**config.mk**
```make
export PLATFORM = asap7
export DESIGN_NAME = spi_arbiter_flat
export DESIGN_NICKNAME = d
export VERILOG_FILES = /design/src/rtl/spi_arbiter_if.sv /design/src/rtl/spi_arbiter.sv /design/src/flat_wrapper.sv
export SDC_FILE = /design/constraint.sdc
export NUM_CORES = 1
export LEC_CHECK = 0
export BUFFER_PORTS_ARGS = -buffer_cell BUFx2_ASAP7_75t_R
export CORE_MARGIN = 1
export CORE_UTILIZATION = 26
export CORNER = TC
export CTS_CLUSTER_SIZE = 30
export DETAILED_ROUTE_END_ITERATION = 8
export SLEW_MARGIN = 20
export SYNTH_ARGS = -nofsm -noshare
export SYNTH_HDL_FRONTEND = slang
export SYNTH_SLANG_ARGS = --single-unit
```
**constraint.sdc**
```tcl
# times in ps, capacitances in fF
create_clock -name clk -period 390 [get_ports clk]
set_input_delay 19.5 -clock clk [delete_from_list [all_inputs] [get_ports clk]]
set_output_delay 19.5 -clock clk [all_outputs]
set_load 2 [all_outputs]
```
**src/rtl/spi_arbiter_if.sv**
```systemverilog
// Signal bundle between the requester clients, spi_arbiter and spi_master.
// The slave modport is the arbiter's view; the master modport is the clients' and master's view.
interface spi_arbiter_if #(
    parameter int N_REQ = 4,
    parameter int DW    = 14,
    parameter int RW    = 8
);
    logic [N_REQ-1:0]    req;
    logic [N_REQ*DW-1:0] req_data;
    logic [N_REQ-1:0]    req_cs_sel;
    logic [N_REQ-1:0]    gnt;
    logic [N_REQ-1:0]    done;
    logic                err;
    logic [RW-1:0]       rd_data;
    logic                spi_tx_valid;
    logic [DW-1:0]       spi_data_in;
    logic                spi_cs_sel;
    logic                spi_rx_ready;
    logic [RW-1:0]       spi_data_out;

    modport slave (
        input  req, req_data, req_cs_sel, spi_rx_ready, spi_data_out,
        output gnt, done, err, rd_data, spi_tx_valid, spi_data_in, spi_cs_sel
    );

    modport master (
        output req, req_data, req_cs_sel, spi_rx_ready, spi_data_out,
        input  gnt, done, err, rd_data, spi_tx_valid, spi_data_in, spi_cs_sel
    );
endinterface

```
**src/rtl/spi_arbiter.sv**
```systemverilog
// Round-robin arbiter sharing one spi_master among N_REQ requesters, with a
// transfer timeout that aborts when the master never completes a handshake.
module spi_arbiter #(
    parameter int N_REQ   = 4,
    parameter int DW      = 14,
    parameter int RW      = 8,
    parameter int TIMEOUT = 63
) (
    input  logic         clk,
    input  logic         rst,
    spi_arbiter_if.slave bus
);
    localparam int            IW       = $clog2(N_REQ);
    localparam logic [IW-1:0] LAST_IDX = IW'(N_REQ - 1);
    localparam logic [7:0]    TMO      = 8'(TIMEOUT);

    typedef enum logic [2:0] {
        ST_IDLE    = 3'd0,
        ST_ISSUE   = 3'd1,
        ST_WAIT_LO = 3'd2,
        ST_WAIT_HI = 3'd3,
        ST_DONE    = 3'd4
    } state_t;

    state_t            state_r, state_s;
    logic [IW-1:0]     ptr_r, ptr_s;
    logic [IW-1:0]     idx_r, idx_s;
    logic [IW-1:0]     pick_s, idx_inc_s;
    logic [7:0]        timer_r, timer_s;
    logic [N_REQ-1:0]  gnt_r, gnt_s;
    logic [N_REQ-1:0]  done_r, done_s;
    logic              err_r, err_s;
    logic [RW-1:0]     rd_data_r, rd_data_s;
    logic              tx_valid_r, tx_valid_s;
    logic [DW-1:0]     data_in_r, data_in_s;
    logic              cs_sel_r, cs_sel_s;

    // Lowest offset from p wins: scan downwards so the nearest set bit is written last.
    function automatic logic [IW-1:0] rr_pick(input logic [N_REQ-1:0] r, input logic [IW-1:0] p);
        logic [IW-1:0] sel;
        int            k;
        sel = p;
        for (int i = N_REQ - 1; i >= 0; i--) begin
            k = (int'(p) + i) % N_REQ;
            if (r[k]) begin
                sel = IW'(k);
            end else begin
                sel = sel;
            end
        end
        return sel;
    endfunction

    assign pick_s    = rr_pick(bus.req, ptr_r);
    assign idx_inc_s = (idx_r == LAST_IDX) ? {IW{1'b0}} : idx_r + 1'b1;

    // Next-state and next-output logic for the arbitration FSM.
    always_comb begin
        state_s    = state_r;
        ptr_s      = ptr_r;
        idx_s      = idx_r;
        timer_s    = timer_r;
        gnt_s      = gnt_r;
        done_s     = {N_REQ{1'b0}};
        err_s      = 1'b0;
        rd_data_s  = rd_data_r;
        tx_valid_s = 1'b0;
        data_in_s  = data_in_r;
        cs_sel_s   = cs_sel_r;
        case (state_r)
            ST_IDLE: begin
                if (|bus.req) begin
                    idx_s      = pick_s;
                    gnt_s      = {{(N_REQ-1){1'b0}}, 1'b1} << pick_s;
                    data_in_s  = bus.req_data[int'(pick_s) * DW +: DW];
                    cs_sel_s   = bus.req_cs_sel[pick_s];
                    tx_valid_s = 1'b1;
                    state_s    = ST_ISSUE;
                end else begin
                    state_s = ST_IDLE;
                end
            end
            ST_ISSUE: begin
                timer_s = 8'd0;
                state_s = ST_WAIT_LO;
            end
            ST_WAIT_LO, ST_WAIT_HI: begin
                if (timer_r == TMO) begin
                    err_s   = 1'b1;
                    gnt_s   = {N_REQ{1'b0}};
                    ptr_s   = idx_inc_s;
                    state_s = ST_IDLE;
                end else begin
                    timer_s = timer_r + 8'd1;
                    // WAIT_LO first sees rx_ready drop, which also swallows a stale high level.
                    if (state_r == ST_WAIT_LO && !bus.spi_rx_ready) begin
                        state_s = ST_WAIT_HI;
                    end else if (state_r == ST_WAIT_HI && bus.spi_rx_ready) begin
                        rd_data_s = bus.spi_data_out;
                        done_s    = gnt_r;
                        state_s   = ST_DONE;
                    end else begin
                        state_s = state_r;
                    end
                end
            end
            ST_DONE: begin
                gnt_s   = {N_REQ{1'b0}};
                ptr_s   = idx_inc_s;
                state_s = ST_IDLE;
            end
            default: begin
                gnt_s   = {N_REQ{1'b0}};
                state_s = ST_IDLE;
            end
        endcase
    end

    // State and output registers with synchronous active-low reset.
    always_ff @(posedge clk) begin
        if (!rst) begin
            state_r    <= ST_IDLE;
            ptr_r      <= {IW{1'b0}};
            idx_r      <= {IW{1'b0}};
            timer_r    <= 8'd0;
            gnt_r      <= {N_REQ{1'b0}};
            done_r     <= {N_REQ{1'b0}};
            err_r      <= 1'b0;
            rd_data_r  <= {RW{1'b0}};
            tx_valid_r <= 1'b0;
            data_in_r  <= {DW{1'b0}};
            cs_sel_r   <= 1'b0;
        end else begin
            state_r    <= state_s;
            ptr_r      <= ptr_s;
            idx_r      <= idx_s;
            timer_r    <= timer_s;
            gnt_r      <= gnt_s;
            done_r     <= done_s;
            err_r      <= err_s;
            rd_data_r  <= rd_data_s;
            tx_valid_r <= tx_valid_s;
            data_in_r  <= data_in_s;
            cs_sel_r   <= cs_sel_s;
        end
    end

    assign bus.gnt          = gnt_r;
    assign bus.done         = done_r;
    assign bus.err          = err_r;
    assign bus.rd_data      = rd_data_r;
    assign bus.spi_tx_valid = tx_valid_r;
    assign bus.spi_data_in  = data_in_r;
    assign bus.spi_cs_sel   = cs_sel_r;
endmodule

```
**src/flat_wrapper.sv**
```systemverilog
// flat-port wrapper written by rule: the top's interface ports become plain ports
module spi_arbiter_flat 
#(
    parameter int N_REQ   = 4,
    parameter int DW      = 14,
    parameter int RW      = 8,
    parameter int TIMEOUT = 63
)
  (clk, rst, bus_req, bus_req_data, bus_req_cs_sel, bus_spi_rx_ready, bus_spi_data_out, bus_gnt, bus_done, bus_err, bus_rd_data, bus_spi_tx_valid, bus_spi_data_in, bus_spi_cs_sel);
  spi_arbiter_if #(.N_REQ(N_REQ), .DW(DW), .RW(RW)) bus_i ();
  input  logic clk;
  input  logic rst;
  input wire logic [$bits(bus_i.req)-1:0] bus_req;
  input wire logic [$bits(bus_i.req_data)-1:0] bus_req_data;
  input wire logic [$bits(bus_i.req_cs_sel)-1:0] bus_req_cs_sel;
  input wire logic [$bits(bus_i.spi_rx_ready)-1:0] bus_spi_rx_ready;
  input wire logic [$bits(bus_i.spi_data_out)-1:0] bus_spi_data_out;
  output wire logic [$bits(bus_i.gnt)-1:0] bus_gnt;
  output wire logic [$bits(bus_i.done)-1:0] bus_done;
  output wire logic [$bits(bus_i.err)-1:0] bus_err;
  output wire logic [$bits(bus_i.rd_data)-1:0] bus_rd_data;
  output wire logic [$bits(bus_i.spi_tx_valid)-1:0] bus_spi_tx_valid;
  output wire logic [$bits(bus_i.spi_data_in)-1:0] bus_spi_data_in;
  output wire logic [$bits(bus_i.spi_cs_sel)-1:0] bus_spi_cs_sel;
  assign bus_i.req = bus_req;
  assign bus_i.req_data = bus_req_data;
  assign bus_i.req_cs_sel = bus_req_cs_sel;
  assign bus_i.spi_rx_ready = bus_spi_rx_ready;
  assign bus_i.spi_data_out = bus_spi_data_out;
  assign bus_gnt = bus_i.gnt;
  assign bus_done = bus_i.done;
  assign bus_err = bus_i.err;
  assign bus_rd_data = bus_i.rd_data;
  assign bus_spi_tx_valid = bus_i.spi_tx_valid;
  assign bus_spi_data_in = bus_i.spi_data_in;
  assign bus_spi_cs_sel = bus_i.spi_cs_sel;
  spi_arbiter #(.N_REQ(N_REQ), .DW(DW), .RW(RW), .TIMEOUT(TIMEOUT)) u_core (.clk(clk), .rst(rst), .bus(bus_i));
endmodule
```
==> flow_metrics.py, run 1 <==
metrics = {
    "run_status": {
        "status": "complete, no violations",
    },
    "placement": {
        "placed_cell_area_sq_um": 47.8,
        "place_inst": 497,
        "io_buffers": 107,
        "dp_hpwl_um": 751,
        "place.gp.congestion": 0.547,
        "pre_cts_slack_ps": 74.5,
    },
    "timing": {
        "rsz0062_at_grt": "false",
        "setup_viol": 0,
        "hold_viol": 0,
        "setup_slack_ps": 75.0,
        "period_share_pct": 80.8,
        "tns_ps": 0,
        "final_max_slew_viol_count": 0,
        "max_freq_mhz": 3180,
        "period_needed_ps": 315,
        "max_slew_margin_pct": 52.4,
        "finClkSkew_ps": 3.58,
        "worst_pin_slew_ps": 152,
    },
    "clock_tree": {
        "clockRootBuffer": "BUFx4",
        "post-cts-setup-buffer-count": 0,
        "clk_path_buf_depth": 2,
        "cts_tree": "built",
        "clock_latency_ps": 59,
        "cts_hold_buf": 0,
        "clk_pin_slew_ps": 28,
        "post_cts_resized": 0,
        "cts_buffers": 5,
        "clock_sinks": 48,
        "cts_max_level": 2,
    },
    "final_layout": {
        "syn_to_final_growth_pct": 26.0,
        "num-nets-final": 491,
        "drive_gt1_share_pct": 53.2,
        "final_area_sq_um": 48.8,
        "num_antenna_cells": 0,
        "stdcell_count": 505,
    },
    "detailed_routing": {
        "route.m3.wl_um": 413,
        "vias": 3176,
        "ant_nets": 0,
        "wl_per_cell_um": 1.95,
        "via_per_inst": 6.29,
        "dr.pass1.iters": 4,
        "m4WireLength_um": 112,
        "drc_errors": 0,
        "routed_wirelength_um": 985,
        "wl_m2_um": 395,
        "drtIter0Drc": 75,
        "top_layer": "M5",
    },
    "global_routing": {
        "grt_max_degree": 43,
        "overflow": 0,
        "grt_pass1_vias": 3121,
        "grt_usage_pct": 5.85,
        "grt_pass1_wl_um": 1480,
    },
    "pwr": {
        "power_density_nw_per_um2": 8340,
        "power_mw": 0.407,
        "irDropWorstVdd_uv": 1820,
        "power_leakage_nw": 42.8,
    },
    "critical_path": {
        "worst-endpoint-arrival_ps": 363,
        "worstSetupPathType": "register to register",
        "start_kind": "register",
        "end_kind": "register",
        "r2r_slack_ps": 75,
        "worstPathMaxFanout": 19,
        "worstPathRequired_ps": 438,
    },
    "logic_synthesis": {
        "ys_seq_elements": 48,
        "syn_avg_cell_area_sq_um": 0.122,
        "ys_types": 28,
        "netlist_area_sq_um": 38.8,
        "synth_warnings": 1,
        "synthCells": 318,
        "syn_nets": 393,
        "ys_seq_area_share_pct": 36.1,
    },
    "hold_path": {
        "min_path_type": "input port to register",
    },
    "floorplan": {
        "fp-row-count": 44,
        "dieHeight_um": 14.2,
        "dieArea_sq_um": 202,
        "start_util_pct": 26.8,
        "coreArea_sq_um": 144,
        "pin_count": 108,
        "die_w_um": 14.2,
    },
    "job": {
        "cap_violations": 0,
    },
}
==> Yosys cell counts <==
master	number	area, sq um
INVx1	49	2.14
DFFHQNx1	48	14.0
AND2x2	39	3.41
OA211x2	27	3.15
OA21x2	24	2.45
AO21x1	22	1.92
AND3x1	18	1.57
AO221x1	16	2.33
BUFx2	13	0.948
OR2x2	10	0.875
NOR2x1	9	0.787
NAND2x1	8	0.700
OR3x1	8	0.700
BUFx3	3	0.262
OR4x1	3	0.306
AND2x4	2	0.292
AOI21x1	2	0.233
AOI221x1	2	0.408
BUFx6f	2	0.292
NOR3x1	2	0.321
OAI21x1	2	0.233
OR5x1	2	0.233
XNOR2x2	2	0.321
AND4x1	1	0.102
AND5x1	1	0.117
AOI211x1	1	0.175
NAND3x2	1	0.292
XOR2x1	1	0.175
==> critical path: stages (launching register included) <==
cell      delay (ps)
DFFHQNx1          68
INVx1             26
AOI221x1          26
OAI21x1           71
AND2x2            52
AO221x1           32
OA211x2           26
==> routing by layer <==
| metal | vias to the layer above | track usage, % |
|---|---|---|
| M3 | 200 | 10.4 |
| M2 | 1623 | 13.2 |
| M1 | 1285 | - |
| M6 | 0 | 0 |
| M7 | - | 0 |
| M5 | 0 | 2.70 |
| M4 | 68 | 2.51 |
==> power breakdown <==
part	internal [mW]	switching, mW
registers	0.169	0.00721
clock network	0.0464	0.0499
logic	0.0709	0.0638
==> sequential cells by signal (all words and copies together), names as in the netlist <==
register,count
u_core.bus.gnt,4
u_core.bus.done,4
u_core.timer_r,8
u_core.bus.err,1
u_core.idx_r,2
u_core.ptr_r,2
u_core.bus.spi_cs_sel,1
u_core.state_r,3
u_core.bus.spi_data_in,14
u_core.bus.rd_data,8
u_core.bus.spi_tx_valid,1
==> per-stage QoR <==
| stage | hold slack (ps) | utilization (%) |
|---|---|---|
| after floorplan | 39.9 | - |
| after global placement | 65.6 | 33.1 |
| after detailed placement | 65.9 | 33.1 |
| after CTS | 6.01 | 33.8 |
| after global routing | 5.57 | 33.8 |
| final | 7.70 | 33.8 |
==> placed cells by master (no fill, tap or decap), types with 3 or more instances in the layout <==
master | netlist | layout
AND2x2 | 39 | 39
AND3x1 | 18 | 18
AO21x1 | 22 | 22
AO221x1 | 16 | 16
BUFx2 | 13 | 107
BUFx4 | 0 | 5
DFFHQNx1 | 48 | 48
INVx1 | 49 | 49
NAND2x1 | 8 | 8
NOR2x1 | 9 | 9
OA211x2 | 27 | 27
OA21x2 | 24 | 24
OR2x2 | 10 | 10
OR3x1 | 8 | 8
OR4x1 | 3 | 3
==> cells by family after synthesis <==
family / synth area share, %
flops: 36.1
simple gates: 25.1
xor+xnor: 1.28
compound gates: 28.1
buf+inv: 9.41
==> final timing paths <==
check | startpoint | endpoint | cells past startpoint
worst max-delay path | u_core.ptr_r[1] | u_core.bus.spi_data_in[6] | 6
worst min-delay path | bus_spi_rx_ready | u_core.state_r[0] | 4
worst max register to register | u_core.ptr_r[1] | u_core.bus.spi_data_in[6] | 6
worst min register to register | u_core.bus.gnt[3] | u_core.bus.done[3] | 2
==> area by class of cell <==
cell class	instances	area (sq um)
fill	731	95.5
multi-input combinational	203	21.1
sequential	48	14.0
timing repair buffer	109	7.98
tap	88	2.57
inverter	49	2.14
clock buffer	7	0.919
clock inverter	1	0.102
Note: power is estimated with default switching activity, not from simulation.
==> run 2, diff against run 1 <==
clock period = 307 ps   (was 390 ps; I/O delays follow)
==> run 2 against run 1 <==
Against the previous run:
- critical path depth did not move
- sequential cell count did not move
- global-route usage rose by 0.095 points
- register-to-register slack got worse by 60 ps
- cell count rose by 2.0%
- largest cell class unchanged
- largest power group unchanged
- highest routed layer unchanged
==> flow_metrics.py, run 2 (synthesized netlist as in run 1, its figures left out) <==
metrics = {
    "run_status": {
        "status": "complete, no violations",
    },
    "final_layout": {
        "nFillCells": 700,
        "drive_gt1_share_pct": 54.3,
        "final_area_sq_um": 49.8,
        "num_antenna_cells": 0,
        "mostFrequentLayoutCells": "BUFx2, INVx1, DFFHQNx1",
        "num-nets-final": 501,
        "layout_commonest_cell": "BUFx2",
        "largest_reg_flops": 14,
        "syn_to_final_growth_pct": 28.4,
    },
    "placement": {
        "io_buffers": 107,
        "dp_hpwl_um": 779,
        "place.gp.congestion": 0.558,
        "pre_cts_slack_ps": 13.4,
        "placed_cell_area_sq_um": 48.5,
    },
    "timing": {
        "finClkSkew_ps": 3.67,
        "final_max_slew_viol_count": 0,
        "period_share_pct": 95.1,
        "setup_slack_ps": 15.0,
        "worst_pin_slew_ps": 94.8,
        "setup_viol": 0,
        "max_slew_margin_pct": 70.4,
        "tns_ps": 0,
        "fin_hold_ws_ps": 6.05,
        "period_needed_ps": 292,
        "hold_viol": 0,
        "rsz0062_at_grt": "false",
        "max_freq_mhz": 3430,
    },
    "pwr": {
        "power_density_nw_per_um2": 10700,
        "irDropWorstVdd_uv": 3540,
        "power_leakage_nw": 44.3,
    },
    "clock_tree": {
        "clk_pin_slew_ps": 30,
        "post-cts-setup-buffer-count": 0,
        "cts_tree": "built",
        "clock_sinks": 48,
        "clk_path_buf_depth": 2,
        "clockRootBuffer": "BUFx4",
        "cts_max_level": 2,
        "clock_latency_ps": 59,
        "cts_buffers": 5,
    },
    "detailed_routing": {
        "wl_per_cell_um": 1.94,
        "routed_wirelength_um": 1000,
        "ant_nets": 0,
        "vias": 3243,
        "dr.pass1.iters": 4,
        "drtIter0Drc": 92,
        "drc_errors": 0,
        "via_per_inst": 6.30,
    },
    "global_routing": {
        "overflow": 0,
        "grt_usage_pct": 5.95,
        "grt_max_degree": 24,
        "grt_pass1_wl_um": 1510,
        "grt_pass1_vias": 3158,
    },
    "floorplan": {
        "die_w_um": 14.2,
        "coreArea_sq_um": 144,
        "start_util_pct": 26.8,
        "dieArea_sq_um": 202,
        "dieHeight_um": 14.2,
        "fp-row-count": 44,
        "pin_count": 108,
    },
    "critical_path": {
        "worstPathMaxFanout": 20,
        "crit_chain": "NOR3x1, OR3x1, OA21x2, AND2x2, AO221x1, OA211x2",
        "path_buf_inv": 0,
        "max_stage_delay_ps": 80,
        "worstPathRequired_ps": 363,
        "critPathTopFamily": "compound AO/OA/AOI/OAI gates",
        "start_kind": "register",
        "end_kind": "register",
        "crit_slowest_cell": "DFFHQNx1",
        "worstSetupPathType": "register to register",
        "worst-endpoint-arrival_ps": 348,
    },
    "job": {
        "cap_violations": 0,
    },
    "hold_path": {
        "min_path_type": "input port to register",
    },
}
-- run 2: changes by cell type in the layout (fill, tap and decap cells not counted), sizes merged --
cell  delta
INV      +1
BUF      +9
-- run 2: worst paths after layout --
| kind | to | start | depth (start not counted) | slack (ps) |
|---|---|---|---|---|
| worst min register to register | u_core.bus.done[3] | u_core.bus.gnt[3] | 2 | 65 |
| worst max-delay path | u_core.bus.spi_data_in[2] | u_core.ptr_r[0] | 6 | 15 |
| worst min-delay path | u_core.bus.spi_data_in[5] | bus_req_data[47] | 3 | 6 |
| worst max register to register | u_core.bus.spi_data_in[2] | u_core.ptr_r[0] | 6 | 15 |
-- run 2: worst min-delay path, cell delays in order --
cell,delay [ps]
BUFx2,15
AO221x1,22
OA211x2,30
-- run 2: final cells by class --
class	instances	area [sq um]	area share, %
inverters	49	2.14	4.31
well taps	88	2.57	5.16
flip-flops and latches	48	14.0	28.1
multi-input cells	203	21.1	42.4
clock inverters	2	0.190	0.381
repair buffers	119	8.82	17.7
clock buffers	6	0.948	1.90
-- run 2: routing by layer --
| layer | vias up | global-route usage [%] | wire (um) |
|---|---|---|---|
| M1 | 1305 | - | - |
| M2 | 1645 | 13.7 | 396 |
| M3 | 228 | 10.6 | 427 |
| M4 | 65 | 2.43 | 115 |
| M5 | 0 | 2.51 | 61 |
| M6 | 0 | 0 | 0 |
| M7 | - | 0 | 0 |
-- run 2: per-stage QoR --
step | instances | utilization, % | total power, mW
floorplan | 318 | - | 0.365
global placement | 505 | 33.6 | 0.407
detailed placement | 505 | 33.6 | 0.408
CTS | 515 | 34.5 | 0.536
global route | 515 | 34.5 | 0.551
finish | 515 | 34.5 | 0.533
-- run 2: power by group --
part           internal [mW]  switching, mW
clock network         0.0658         0.0671
logic                 0.0934         0.0830
registers              0.214        0.00896
-- run 2: timing repair --
item / 4_1_cts / 5_1_grt
hold buffers: 2 / 0
hold endpoints to repair: 2 / 0
resized for setup: 0 / 0
==> run 3, diff against run 2 <==
CORE_ASPECT_RATIO = 1.75   (was not set)
CORE_UTILIZATION = 29   (was 26)
==> run 3 against run 2 <==
Against the previous run:
- setup slack got worse by 0.083 ps
- die area shrank 8.0%
- fmax barely moved
- cell count grew 4.7%
==> flow_metrics.py, run 3 (synthesized netlist as in run 1, its figures left out) <==
metrics = {
    "run_status": {
        "status": "complete, no violations",
    },
    "placement": {
        "place.gp.congestion": 0.556,
        "dp_hpwl_um": 770,
        "io_buffers": 107,
        "pre_cts_slack_ps": 16.3,
        "placed_cell_area_sq_um": 49.4,
    },
    "global_routing": {
        "overflow": 0,
        "grt_pass1_wl_um": 1490,
        "busiest_layer": "M3",
        "grt_pass1_vias": 3279,
        "m2_usage_pct": 10.6,
        "grt_util_m4_pct": 2.39,
        "grt_max_degree": 25,
        "grt_usage_pct": 6.35,
        "m3_usage_pct": 14.3,
    },
    "clock_tree": {
        "cts_tree": "built",
        "cts_max_level": 2,
        "post-cts-setup-buffer-count": 0,
        "clk_path_buf_depth": 2,
        "post_cts_resized": 0,
        "cts_hold_buf": 0,
        "clockRootBuffer": "BUFx4",
        "cts_buffers": 5,
        "clock_latency_ps": 58,
        "clock_sinks": 48,
        "clk_pin_slew_ps": 27,
    },
    "timing": {
        "finClkSkew_ps": 2.97,
        "worst_pin_slew_ps": 89.8,
        "max_freq_mhz": 3420,
        "period_needed_ps": 292,
        "setup_slack_ps": 15.0,
        "tns_ps": 0,
        "fin_hold_ws_ps": 5.44,
        "hold_viol": 0,
        "max_slew_margin_pct": 71.9,
        "final_max_slew_viol_count": 0,
        "setup_viol": 0,
        "period_share_pct": 95.1,
        "rsz0062_at_grt": "false",
    },
    "final_layout": {
        "syn_to_final_growth_pct": 30.1,
        "mostFrequentLayoutCells": "BUFx2, INVx1, DFFHQNx1",
        "num_antenna_cells": 0,
        "drive_gt1_share_pct": 54.3,
        "nFillCells": 670,
        "layout_commonest_cell": "BUFx2",
        "largest_reg_flops": 14,
        "final_area_sq_um": 50.4,
        "num-nets-final": 501,
    },
    "hold_path": {
        "min_path_type": "input port to register",
        "whs_path_depth": 2,
        "min_to": "u_core.bus.err",
        "hold_path.startpoint": "rst",
    },
    "critical_path": {
        "worstPathRequired_ps": 357,
        "ff2ff_path_depth": 6,
        "start_kind": "register",
        "r2r_slack_ps": 15,
        "worst-endpoint-arrival_ps": 342,
        "worstPathMaxFanout": 6,
        "rr_startpoint": "u_core.timer_r[4]",
        "worstSetupPathType": "register to register",
        "end_kind": "register",
        "worstReg2RegEnd": "u_core.timer_r[3]",
    },
    "pwr": {
        "power_mw": 0.521,
        "power_density_nw_per_um2": 10300,
        "power_leakage_nw": 44.4,
        "irDropWorstVdd_uv": 2290,
    },
    "floorplan": {
        "dieHeight_um": 17.3,
        "fp-row-count": 56,
        "dieArea_sq_um": 186,
        "die_w_um": 10.7,
        "pin_count": 108,
        "start_util_pct": 29.5,
        "coreArea_sq_um": 131,
    },
    "detailed_routing": {
        "via_per_inst": 5.87,
        "drc_errors": 0,
        "dr.pass1.iters": 4,
        "vias": 3162,
        "ant_nets": 0,
        "routed_wirelength_um": 951,
        "drtIter0Drc": 72,
        "wl_per_cell_um": 1.76,
    },
    "job": {
        "cap_violations": 0,
    },
}
run 3: changes by cell type in the layout (fill, tap and decap cells not counted), sizes merged:
cell,change
BUF,+2
INV,-2
run 3: cell type report:
cell class / instances / area, sq um / share of cell area, %
Multi-Input combinational cell: 203 / 21.1 / 41.9
Sequential cell: 48 / 14.0 / 27.8
Timing Repair Buffer: 119 / 8.85 / 17.6
Tap cell: 112 / 3.27 / 6.48
Inverter: 49 / 2.14 / 4.25
Clock buffer: 8 / 1.04 / 2.05
run 3: how the worst max path moves through the flow:
stage / from / endpoint / slack, ps
finish: u_core.timer_r[4] / u_core.timer_r[3] / 15
global route: u_core.ptr_r[0] / u_core.bus.spi_data_in[2] / 8
CTS: u_core.ptr_r[0] / u_core.bus.spi_data_in[2] / 15
detailed placement: u_core.ptr_r[1] / u_core.bus.spi_data_in[2] / 16
global placement: u_core.ptr_r[1] / u_core.bus.spi_data_in[8] / 20
floorplan: u_core.timer_r[3] / u_core.timer_r[3] / 18
run 3: layer usage:
| layer | vias to the layer above | part of all wire (%) | wire length, um |
|---|---|---|---|
| M7 | - | 0 | 0 |
| M6 | 0 | 0 | 0 |
| M5 | 0 | 8.1 | 77 |
| M4 | 63 | 8.6 | 82 |
| M3 | 192 | 52 | 496 |
| M2 | 1601 | 31 | 294 |
| M1 | 1306 | - | - |
run 3: worst max-delay path, stage by stage, from the launching register on:
cell	delay, ps
DFFHQNx1	57
OR3x1	41
OR5x1	57
AO21x1	46
NAND3x2	35
XOR2x1	27
AND2x4	20
run 3: metrics by stage:
step,instances,util (%)
floorplan,318,-
global placement,531,37.6
detailed placement,531,37.6
CTS,539,38.3
global route,539,38.3
finish,539,38.3
run 3: where the power goes:
part           total (mW)  internal [mW]  switching [mW]
Sequential          0.223          0.215         0.00888
Combinational       0.174         0.0922          0.0820
Clock               0.123         0.0628          0.0602
Total               0.521          0.370           0.151
